[config.mk]
export PLATFORM = ihp-sg13g2
export DESIGN_NAME = omem_scheduler
export DESIGN_NICKNAME = d
export VERILOG_FILES = /design/src/rtl/omem_scheduler.sv
export SDC_FILE = /design/constraint.sdc
export NUM_CORES = 1
export LEC_CHECK = 0
export BUFFER_PORTS_ARGS = -buffer_cell sg13g2_buf_2
export CAP_MARGIN = 20
export CELL_PAD_IN_SITES_DETAIL_PLACEMENT = 2
export CELL_PAD_IN_SITES_GLOBAL_PLACEMENT = 2
export CORE_ASPECT_RATIO = 0.8
export CORE_UTILIZATION = 36
export DETAILED_ROUTE_END_ITERATION = 8
export PLACE_DENSITY = 0.76
export SLEW_MARGIN = 5
export SYNTH_ARGS = -nofsm -noshare
export SYNTH_HDL_FRONTEND = slang
export SYNTH_SLANG_ARGS = --single-unit
[constraint.sdc]
create_clock -name clk -period 2.6 [get_ports clk]
set_clock_uncertainty 0.05 [all_clocks]
set_input_delay 0.26 -clock clk [delete_from_list [all_inputs] [get_ports clk]]
set_output_delay 0.26 -clock clk [all_outputs]
set_load 0.05 [all_outputs]
[src/rtl/omem_scheduler.sv]
// rtl/omem_scheduler.sv - round-robin output-memory arbiter, timestep sequencer and end-of-timestep broadcaster (optional OMEM_SCHED_PERF_EN conflict counter)
module omem_scheduler #(
    parameter int NUM_SPE     = 5,
    parameter int OUTPUT_SIZE = 21,
    parameter int NUM_PE      = 11,
    parameter int NUM_TS      = 2,
    parameter int ADDR_W      = 9
) (
    input  logic               clk,
    input  logic               rst_n,
    input  logic               start,
    input  logic [NUM_SPE-1:0] req_valid,
    input  logic [NUM_SPE-1:0] req_write,
    output logic [NUM_SPE-1:0] grant,
    output logic               mem_en,
    output logic               mem_we,
    output logic               mem_bank,
    output logic [ADDR_W-1:0]  mem_addr,
    output logic               rsp_valid,
    output logic [2:0]         rsp_spe,
    output logic               bc_valid,
    output logic [3:0]         bc_dest,
    input  logic               bc_ready,
    output logic [1:0]         ts,
    output logic               done
`ifdef OMEM_SCHED_PERF_EN
    ,
    output logic [15:0]        conflict_cnt
`endif
);

    localparam int TS_ENTRIES = OUTPUT_SIZE * OUTPUT_SIZE;

    localparam logic [1:0] S_IDLE  = 2'd0;
    localparam logic [1:0] S_SERVE = 2'd1;
    localparam logic [1:0] S_BCAST = 2'd2;

    logic [1:0]         state;
    logic [ADDR_W-1:0]  ptr [NUM_SPE];
    logic [8:0]         wr_cnt;
    logic [2:0]         last;
    logic [3:0]         dest;
    logic [NUM_SPE-1:0] elig;
    logic               gvalid;
    logic               gwrite;
    logic [2:0]         gidx;
    logic [1:0]         ts_m1;

    // A write is held off once its SPE has run past the end of the map; reads never are.
    always_comb begin
        elig = '0;
        for (int i = 0; i < NUM_SPE; i++) begin
            elig[i] = (state == S_SERVE) && req_valid[i] &&
                      (!req_write[i] || (ptr[i] < ADDR_W'(TS_ENTRIES)));
        end
    end

    // Walk from farthest to nearest so the first eligible index after last wins.
    always_comb begin
        gvalid = 1'b0;
        gidx   = '0;
        for (int k = NUM_SPE; k >= 1; k--) begin
            if (elig[(int'(last) + k) % NUM_SPE]) begin
                gvalid = 1'b1;
                gidx   = 3'((int'(last) + k) % NUM_SPE);
            end
        end
    end

    assign gwrite   = gvalid && req_write[gidx];
    assign ts_m1    = ts - 2'd1;
    assign grant    = gvalid ? (NUM_SPE'(1) << gidx) : '0;
    assign mem_en   = gvalid;
    assign mem_we   = gwrite;
    assign mem_bank = gwrite ? ts_m1[0] : 1'b0;
    assign mem_addr = gvalid ? ptr[gidx] : '0;
    assign bc_valid = (state == S_BCAST);
    assign bc_dest  = dest;

    always_ff @(posedge clk or negedge rst_n) begin
        if (!rst_n) begin
            state     <= S_IDLE;
            ts        <= '0;
            wr_cnt    <= '0;
            last      <= 3'(NUM_SPE - 1);
            dest      <= '0;
            rsp_valid <= 1'b0;
            rsp_spe   <= '0;
            done      <= 1'b0;
            for (int i = 0; i < NUM_SPE; i++) ptr[i] <= ADDR_W'(i);
        end else begin
            done      <= 1'b0;
            rsp_valid <= gvalid && !gwrite;
            rsp_spe   <= (gvalid && !gwrite) ? gidx : 3'd0;
            case (state)
                S_IDLE: begin
                    if (start) begin
                        state  <= S_SERVE;
                        ts     <= 2'd1;
                        wr_cnt <= '0;
                        for (int i = 0; i < NUM_SPE; i++) ptr[i] <= ADDR_W'(i);
                    end
                end
                S_SERVE: begin
                    if (gvalid) begin
                        last <= gidx;
                        if (gwrite) begin
                            ptr[gidx] <= ptr[gidx] + ADDR_W'(NUM_SPE);
                            if (wr_cnt != 9'(TS_ENTRIES)) wr_cnt <= wr_cnt + 9'd1;
                            if (wr_cnt == 9'(TS_ENTRIES - 1)) begin
                                state <= S_BCAST;
                                dest  <= '0;
                            end
                        end
                    end
                end
                S_BCAST: begin
                    if (bc_ready) begin
                        if (dest == 4'(NUM_PE - 1)) begin
                            dest   <= '0;
                            wr_cnt <= '0;
                            for (int i = 0; i < NUM_SPE; i++) ptr[i] <= ADDR_W'(i);
                            if (ts == 2'(NUM_TS)) begin
                                ts    <= '0;
                                state <= S_IDLE;
                                done  <= 1'b1;
                            end else begin
                                ts    <= ts + 2'd1;
                                state <= S_SERVE;
                            end
                        end else begin
                            dest <= dest + 4'd1;
                        end
                    end
                end
                default: state <= S_IDLE;
            endcase
        end
    end

`ifdef OMEM_SCHED_PERF_EN
    // Counts SERVE cycles where the arbiter had to turn at least one eligible request away.
    always_ff @(posedge clk or negedge rst_n) begin
        if (!rst_n) begin
            conflict_cnt <= '0;
        end else if (state == S_IDLE && start) begin
            conflict_cnt <= '0;
        end else if ((elig & (elig - NUM_SPE'(1))) != '0 && conflict_cnt != 16'hFFFF) begin
            conflict_cnt <= conflict_cnt + 16'd1;
        end
    end
`endif

endmodule

==> impl_metrics.tcl, run 1 <==
set metrics [dict create \
    dr.pass1.iters 5 \
    critPathMaxFanout 5 \
    slew_headroom_pct 83.2 \
    wl_metal2_um 21100 \
    synthFlopType "dfrbpq_1" \
    hold_viol_final 0 \
    clk_pin_slew_worst_paths_ns 0.03 \
    layout-drive-gt1-share_pct 25.2 \
    critPathLaunchType "flip-flop" \
    r2r-start "ptr[25]" \
    synthTopCellsByCount "dfrbpq_1, nand3_1, o21ai_1, nand2_1, nor2_1" \
    yosys.area.top_type "dfrbpq_1" \
    tap_cells 0 \
    drt_iter0_drc 807 \
    viasPerCell 7.58 \
    die-area_um2 36300 \
    place.gp.congestion 0.522 \
    cts_root_buffer "buf_8" \
    io_buffer_count 42 \
    fin_util_pct 54.6 \
    dr_wl_metal4_um 4900 \
    mappedNetlistArea_um2 8680 \
    clk_latency_ns 0.31 \
    core_um2 23600 \
    hold_end "rsp_spe[2]" \
    wl_per_cell_um 47.6 \
    drv_cap 0 \
    htree_levels 4 \
    num_rows 36 \
    crit_type "flip-flop to flip-flop" \
    finalSetupViolations 80 \
    arrival_ns 3.55 \
    cts_buffers 17 \
    syn_area_per_cell_um2 14.9 \
    cp_data_required_time_ns 2.71 \
    yosys.cell_types.count 35 \
    start_util_pct 36.8 \
    post-route-min-period_ns 3.44 \
    ys_ff_latch 70 \
    holdCritPathClass "input pin to flip-flop" \
    fill_cells 1461 \
    cts_sinks 70 \
    grt_pass1_vias 6479 \
    cts_tree "built" \
    num_vias 6730 \
    post-dp-hpwl_um 21600 \
    routed_wl_um 42200 \
    reg2reg_depth 20 \
    synth_fp_nets 595 \
    timing.rr.end "ptr[14]" \
    crit_path_start "ptr[25]" \
    cts_max_path_buffers 2 \
    ff2ff_setup_slack_ns -0.84 \
    die_w_um 209 \
    fin_crit_sh_pct 132 \
    drv_fanout 1 \
    syn_inst 581 \
    whs_ns 0.168 \
    max_freq_ghz 0.290 \
    min_path_cells 3 \
    synthToLayoutAreaGrowth_pct 48.3 \
    slew_violations 0 \
    io_pins 43 \
    synth_seq_area_share_pct 39.5 \
    fin_ws_ns -0.844 \
    grt_pass1_wl_um 54800 \
    grt_max_degree 17 \
    yosys_warnings 1 \
    grtUsageTotal_pct 13.7 \
    synth_top_area_share_pct 39.5 \
    ant_nets 0 \
    final_nets 894 \
    cp-end-kind "flip-flop" \
    tightestPinTransition_ns 0.421 \
    ctsHoldBuffers 0 \
    yosysMostFrequentCell "dfrbpq_1" \
    diodes 0 \
    status "finished with violations" \
    grt-ovfl-total 0 \
    netlist_top_cells_area "dfrbpq_1, nand3_1, o21ai_1" \
    antenna_found_initial 0 \
    rsz0062_at_grt "true" \
    fp.dieH_um 174 \
    violations "fanout limit, setup timing" \
    metal3WireLength_um 16200 \
    min_from "req_write[4]" \
    drcViolationCount 0 \
]
-- cells in the final DEF (no fill, tap or decap), drive strengths merged --
master / count
buf: 351
dfrbpq: 70
nand3: 68
o21ai: 61
nand2: 56
inv: 37
nor2: 37
a21o: 27
a21oi: 23
and2: 21
nand4: 18
a221oi: 14
mux2: 14
or3: 12
nor2b: 11
nor3: 11
nand3b: 10
nand2b: 8
mux4: 8
xnor2: 6
and3: 6
xor2: 5
a22oi: 4
and4: 4
or4: 3
nor4: 2
or2: 1
-- registers in the layout (all words and copies together), names as in the netlist --
register	count
state	2
bc_dest	4
done	1
ts	2
ptr	45
last	3
wr_cnt	9
rsp_spe	3
rsp_valid	1
-- worst max path at each step --
stage	endpoint	slack, ns	depth (start not counted)
after detailed placement	ptr[8]	-0.52	20
final	ptr[14]	-0.84	20
after global routing	ptr[14]	-1.0	21
after floorplan	ptr[21]	-0.02	16
after global placement	ptr[16]	-0.44	20
after CTS	mem_bank	-0.33	15
-- area by class of cell --
type	count	area, um2	share of cell area, %
clock buffers	17	749	5.82
clock inverters	10	54.4	0.423
flip-flops and latches	70	3440	26.7
inverters	27	160	1.24
multi-input cells	430	4730	36.7
repair buffers	334	3750	29.1
-- logic make-up after synthesis --
logic type	count (synthesis)	share of synthesized area [%]
buffers and inverters	81	7.98
and+or+nand+nor	268	28.4
xor gates and xnor gates	11	1.84
muxes	22	6.44
DFF	70	39.5
AOI/OAI and AO/OA	129	15.8
-- layer usage --
metal   global-route usage, %  part of all wire (%)  vias to the layer above
Metal3                   19.6                    38                      536
Metal4                   1.77                    12                        7
Metal1                      -                     -                     2732
Metal2                   35.0                    50                     3455
Metal5                      0                  0.11                        -
-- stage by stage --
step	worst slack (ns)	cells	TNS [ns]	area, um2
after floorplan	-0.0200	581	-0.171	8680
final	-0.844	888	-46.44	12900
after CTS	-0.330	867	-13.45	12200
after detailed placement	-0.516	776	-23.78	10300
after global placement	-0.445	776	-18.75	10300
after global routing	-0.997	888	-55.25	12900
-- timing repair --
| action | in CTS | in global routing |
|---|---|---|
| setup endpoints to repair | 78 | 79 |
| setup buffers | 95 | 33 |
| resized for setup | 100 | 89 |
| cloned | 0 | 0 |
| pin swaps | 52 | 58 |
-- critical path: stages, from the launching register on --
cell and delay, ns:
dfrbpq_1 0.22, nand3_1 0.21, a221oi_1 0.17, buf_2 0.17, buf_2 0.11, or3_1 0.10, nand4_1 0.12, buf_2 0.12
a221oi_1 0.26, and4_1 0.27, nor2_2 0.10, buf_8 0.09, buf_8 0.07, mux4_1 0.16, nand3_1 0.19, a221oi_1 0.29
buf_8 0.16, buf_1 0.10, xnor2_1 0.10, buf_2 0.11, o21ai_1 0.14
Power of run 1 is left out: the tool's default activity adds up to more than one toggle a clock period on the data nets, which glitch-free logic cannot reach.
==> run 2, diff against run 1 <==
Settings changed: ABC_AREA set to 1, CORE_UTILIZATION 36 to 34.
==> run 2 against run 1 <==
Effect of this change: the flow still finishes with violations (fanout limit, setup timing); core utilization is 1.1 points lower; final area is 7.3% lower; routed wire length is 19% lower; via count is 14% lower; area after synthesis is 10% lower; fmax is 0.95% higher; worst hold slack worse by 0.041 ns; global-route usage is 2.4 points lower; sequential share of layout area is 2.1 points higher; critical endpoint is now ptr[17]; highest routed layer unchanged.
==> impl_metrics.tcl, run 2 <==
set metrics [dict create \
    status "finished with violations" \
    violations "fanout limit, setup timing" \
    antenna_found_initial 0 \
    slew_violations 0 \
    num_rows 35 \
    drv_fanout 1 \
    routed_wl_um 34400 \
    whs_ns 0.127 \
    cts_buffers 17 \
    slowest_stage "o21ai_1" \
    arrival_ns 3.52 \
    synthFlopType "dfrbpq_1" \
    drcViolationCount 0 \
    hold_viol_final 0 \
    dr.pass1.iters 5 \
    post-route-min-period_ns 3.41 \
    ff2ff_setup_slack_ns -0.81 \
    crit_path_start "ptr[27]" \
    tightestPinTransition_ns 0.445 \
    clk_latency_ns 0.30 \
    largest_register_ffs 45 \
    rsz0062_at_grt "true" \
    holdCritPathClass "input pin to asynchronous set/reset pin" \
    yosys.cell_types.count 32 \
    num_vias 5757 \
    r2r-start "ptr[27]" \
    clk_pin_slew_worst_paths_ns 0.03 \
    synth_fp_nets 600 \
    slew_headroom_pct 82.2 \
    grt_max_degree 17 \
    syn_inst 586 \
    core_um2 22300 \
    layout_common_cells "buf_1, nand2_1, inv_1, dfrbpq_1, buf_2" \
    io_pins 43 \
    start_util_pct 34.9 \
    crit_top_cell "nand2_2" \
    die-area_um2 34700 \
    place.gp.congestion 0.498 \
    yosysMostFrequentCell "nand2_1" \
    post-dp-hpwl_um 19800 \
    ctsHoldBuffers 0 \
    max_freq_ghz 0.293 \
    reg2reg_depth 27 \
    netlist_top_cells_area "dfrbpq_1, nand2_1, o21ai_1" \
    final_common_cell "buf_1" \
    crit_type "flip-flop to flip-flop" \
    ant_nets 0 \
    drv_cap 0 \
    yosys_warnings 1 \
    final_nets 909 \
    io_buffer_count 42 \
    top_register "ptr" \
    synth_seq_area_share_pct 44.1 \
    htree_levels 4 \
    synthToLayoutAreaGrowth_pct 53.6 \
    tap_cells 0 \
    critPathLaunchType "flip-flop" \
    layout-drive-gt1-share_pct 31.8 \
    critPathCapture "ptr[17]" \
    syn_area_per_cell_um2 13.3 \
    fp.dieH_um 170 \
    fill_cells 1457 \
    fin_crit_sh_pct 131 \
    cts_max_path_buffers 2 \
    grt_pass1_wl_um 43000 \
    grt-ovfl-total 0 \
    cpPeakStageDelay_ns 0.27 \
    cts_root_buffer "buf_8" \
    cp-end-kind "flip-flop" \
    cts_sinks 70 \
    mappedNetlistArea_um2 7770 \
    finalSetupViolations 77 \
    cp_data_required_time_ns 2.71 \
    wl_per_cell_um 38.0 \
    cts_tree "built" \
    yosys.area.top_type "dfrbpq_1" \
    die_w_um 204 \
    fin_ws_ns -0.811 \
    grtUsageTotal_pct 11.3 \
    drt_iter0_drc 451 \
    grt_pass1_vias 5537 \
    synth_top_area_share_pct 44.1 \
    timing.rr.end "ptr[17]" \
    synthTopCellsByCount "nand2_1, dfrbpq_1, inv_1, nor2_1, o21ai_1" \
    critPathMaxFanout 5 \
    viasPerCell 6.38 \
    ys_ff_latch 70 \
    diodes 0 \
]
run 2: routing by layer:
metal	vias to the layer above	wire length [um]	global-route usage, %
Metal4	7	2710	0.288
Metal5	-	47	0
Metal1	2563	-	-
Metal3	326	13300	16.5
Metal2	2861	18300	30.0
run 2: cell type report:
cell class | count | area, um2 | share of cell area [%]
Clock buffer | 17 | 749 | 6.28
Timing Repair Buffer | 304 | 3120 | 26.1
Multi-Input combinational cell | 425 | 4090 | 34.3
Inverter | 77 | 484 | 4.06
Sequential cell | 70 | 3440 | 28.8
Clock inverter | 10 | 54.4 | 0.456
run 2: worst min-delay path by stage:
stage | startpoint | endpoint | slack [ns] | depth (start not counted)
2_1_floorplan | ptr[21] | ptr[21] | 0.22 | 2
3_3_place_gp | ptr[6] | ptr[6] | 0.23 | 2
3_5_place_dp | ptr[6] | ptr[6] | 0.23 | 2
4_1_cts | req_write[4] | rsp_spe[2] | 0.11 | 3
5_1_grt | rst_n | ptr[3] | 0.11 | 1
6_report | rst_n | ptr[3] | 0.13 | 1
run 2: stage by stage:
step / setup TNS, ns / worst slack, ns / util, % / instance area (um2) / instances
floorplan: 0 / 0.0680 / - / 7770 / 586
global placement: -4.28 / -0.156 / 42.4 / 9450 / 801
detailed placement: -13.85 / -0.332 / 42.4 / 9450 / 801
CTS: -14.27 / -0.370 / 49.4 / 11000 / 863
global route: -58.35 / -0.989 / 53.5 / 11900 / 903
finish: -43.76 / -0.811 / 53.5 / 11900 / 903
run 2: cells by family (layout without fill, tap and decap cells):
family | after synthesis | after routing | synth area share [%]
xor+xnor | 10 | 10 | 1.87
flops | 70 | 70 | 44.1
buf+inv | 91 | 408 | 7.92
simple gates | 330 | 330 | 35.7
compound gates | 85 | 85 | 10.3
run 2: what timing repair did:
item | in CTS | in global routing
setup buffers | 40 | 45
pin swaps | 32 | 46
setup endpoints to repair | 71 | 80
resized for setup | 92 | 116
run 2: worst max-delay path, delay by kind of cell (launching register included):
| kind | cells | cell delay, ns |
|---|---|---|
| AO/OA/AOI/OAI | 3 | 0.56 |
| buffers and inverters | 5 | 0.48 |
| flip-flops | 1 | 0.21 |
| AND/OR/NAND/NOR | 19 | 1.95 |
Power of run 2 is left out for the same reason.
==> run 3, diff against run 2 <==
Settings changed: CELL_PAD_IN_SITES_DETAIL_PLACEMENT 2 to not set, CELL_PAD_IN_SITES_GLOBAL_PLACEMENT 2 to not set, CORE_UTILIZATION 34 to 55, PLACE_DENSITY 0.76 to 0.74.
Clock period 2.6 ns to 4 ns, I/O delays scaled along.
==> run 3 against run 2 <==
Effect of this change: the run ends with fanout limit unresolved; flip-flop and latch count unchanged; first-iteration DRC count down 35%; global-route usage down 1.8 points; die area down 32%; via count down 29%; cell count down 26%; core utilization up 10 points; non-clock buffer count down 237; critical path type is now flip-flop to output pin; worst hold slack better by 0.057 ns; highest routed layer unchanged.
==> impl_metrics.tcl, run 3 (synthesis results as in run 2) <==
set metrics [dict create \
    status "finished with violations" \
    violations "fanout limit" \
    cts_root_buffer "buf_4" \
    grtUsageTotal_pct 9.44 \
    final_area_um2 8610 \
    fin_util_pct 63.7 \
    antenna_found_initial 0 \
    ctsResizeCount 0 \
    wl_per_cell_um 23.9 \
    fp.dieH_um 141 \
    grt-ovfl-total 0 \
    viasPerCell 6.13 \
    clk_latency_ns 0.33 \
    htree_levels 4 \
    core_um2 13500 \
    placed_cell_area_um2 8170 \
    grt_pass1_vias 4124 \
    post-cts-setup-buffer-count 0 \
    crit_type "flip-flop to output pin" \
    drt_iter0_drc 293 \
    largest_register_ffs 45 \
    io_pins 43 \
    synthToLayoutAreaGrowth_pct 10.9 \
    ff2ff_setup_slack_ns 0.73 \
    routed_wl_um 16000 \
    crit_path_start "state[0]" \
    drv_cap 0 \
    min_path_cells 2 \
    tns_ns 0 \
    min_from "req_write[4]" \
    final_common_cell "nand2_1" \
    holdCritPathClass "input pin to flip-flop" \
    finalSetupViolations 0 \
    drcViolationCount 0 \
    die_w_um 168 \
    grt_pass1_wl_um 25600 \
    num_vias 4085 \
    max_freq_ghz 0.297 \
    ant_nets 0 \
    fin_crit_sh_pct 84.1 \
    post-route-min-period_ns 3.36 \
    cts_max_path_buffers 2 \
    critPathLaunchType "flip-flop" \
    top_register "ptr" \
    rsz0062_at_grt "false" \
    critPathMaxFanout 8 \
    start_util_pct 57.5 \
    place.gp.congestion 0.490 \
    dr.pass1.iters 6 \
    slew_headroom_pct 85.3 \
    cts_tree "built" \
    arrival_ns 2.91 \
    die-area_um2 23700 \
    cts_buffers 17 \
    layout-drive-gt1-share_pct 17.7 \
    hold_viol_final 0 \
    tap_cells 0 \
    slew_violations 0 \
    cp-end-kind "output pin" \
    num_rows 27 \
    r2r-start "state[0]" \
    grt_max_degree 17 \
    io_buffer_count 42 \
    reg2reg_depth 27 \
    tightestPinTransition_ns 0.369 \
    clk_pin_slew_worst_paths_ns 0.03 \
    drv_fanout 1 \
    final_nets 672 \
    post-dp-hpwl_um 12700 \
    fill_cells 749 \
    cts_sinks 70 \
    cp_data_required_time_ns 3.55 \
    diodes 0 \
    ctsHoldBuffers 0 \
    layout_common_cells "nand2_1, inv_1, dfrbpq_1, nor2_1, o21ai_1" \
]
[run 3: changes by cell type in the layout (fill, tap and decap cells not counted), sizes merged]
cell,before,now
buf,321,84
[run 3: cell type report]
type,count,area [um2],share of cell area [%]
timing repair buffer,67,562,6.53
clock buffer,17,392,4.55
inverter,77,450,5.22
multi-input combinational,425,3730,43.3
clock inverter,10,54.4,0.632
sequential,70,3430,39.8
[run 3: worst paths after layout]
kind / endpoint
setup / recovery: mem_addr[5]
hold / removal: rsp_spe[2]
setup reg to reg: ptr[26]
hold reg to reg: ptr[6]
max in group asynchronous: last[0]
min in group asynchronous: ptr[13]
[run 3: per-stage QoR]
step	std cells	hold slack, ns	setup WS (ns)
3_3_place_gp	639	0.230	0.847
6_report	666	0.184	0.635
3_5_place_dp	639	0.235	0.771
5_1_grt	666	0.167	0.303
4_1_cts	666	0.167	0.623
2_1_floorplan	586	0.218	1.27
[run 3: worst max-delay path, cell delays in order, from the launching register on]
cell      delay (ns)
dfrbpq_1        0.21
inv_2           0.05
nor2_2          0.13
inv_4           0.07
buf_1           0.15
nor2b_1         0.09
nand2_1         0.17
nor2_1          0.14
inv_1           0.07
nand2_1         0.06
a21oi_1         0.07
nand2_1         0.06
nand2_1         0.05
nand2_1         0.04
nand2_1         0.11
buf_1           0.18
nor2_2          0.14
buf_1           0.19
nand2_1         0.08
nand4_1         0.07
nor2_1          0.04
a21oi_1         0.08
inv_1           0.11
nor2_1          0.08
buf_2           0.16
[run 3: layer usage]
layer / wire length [um] / track usage, %
Metal5: 15 / 0
Metal4: 520 / 0
Metal3: 7320 / 15.3
Metal2: 8100 / 23.5
Power of run 3 is left out for the same reason.
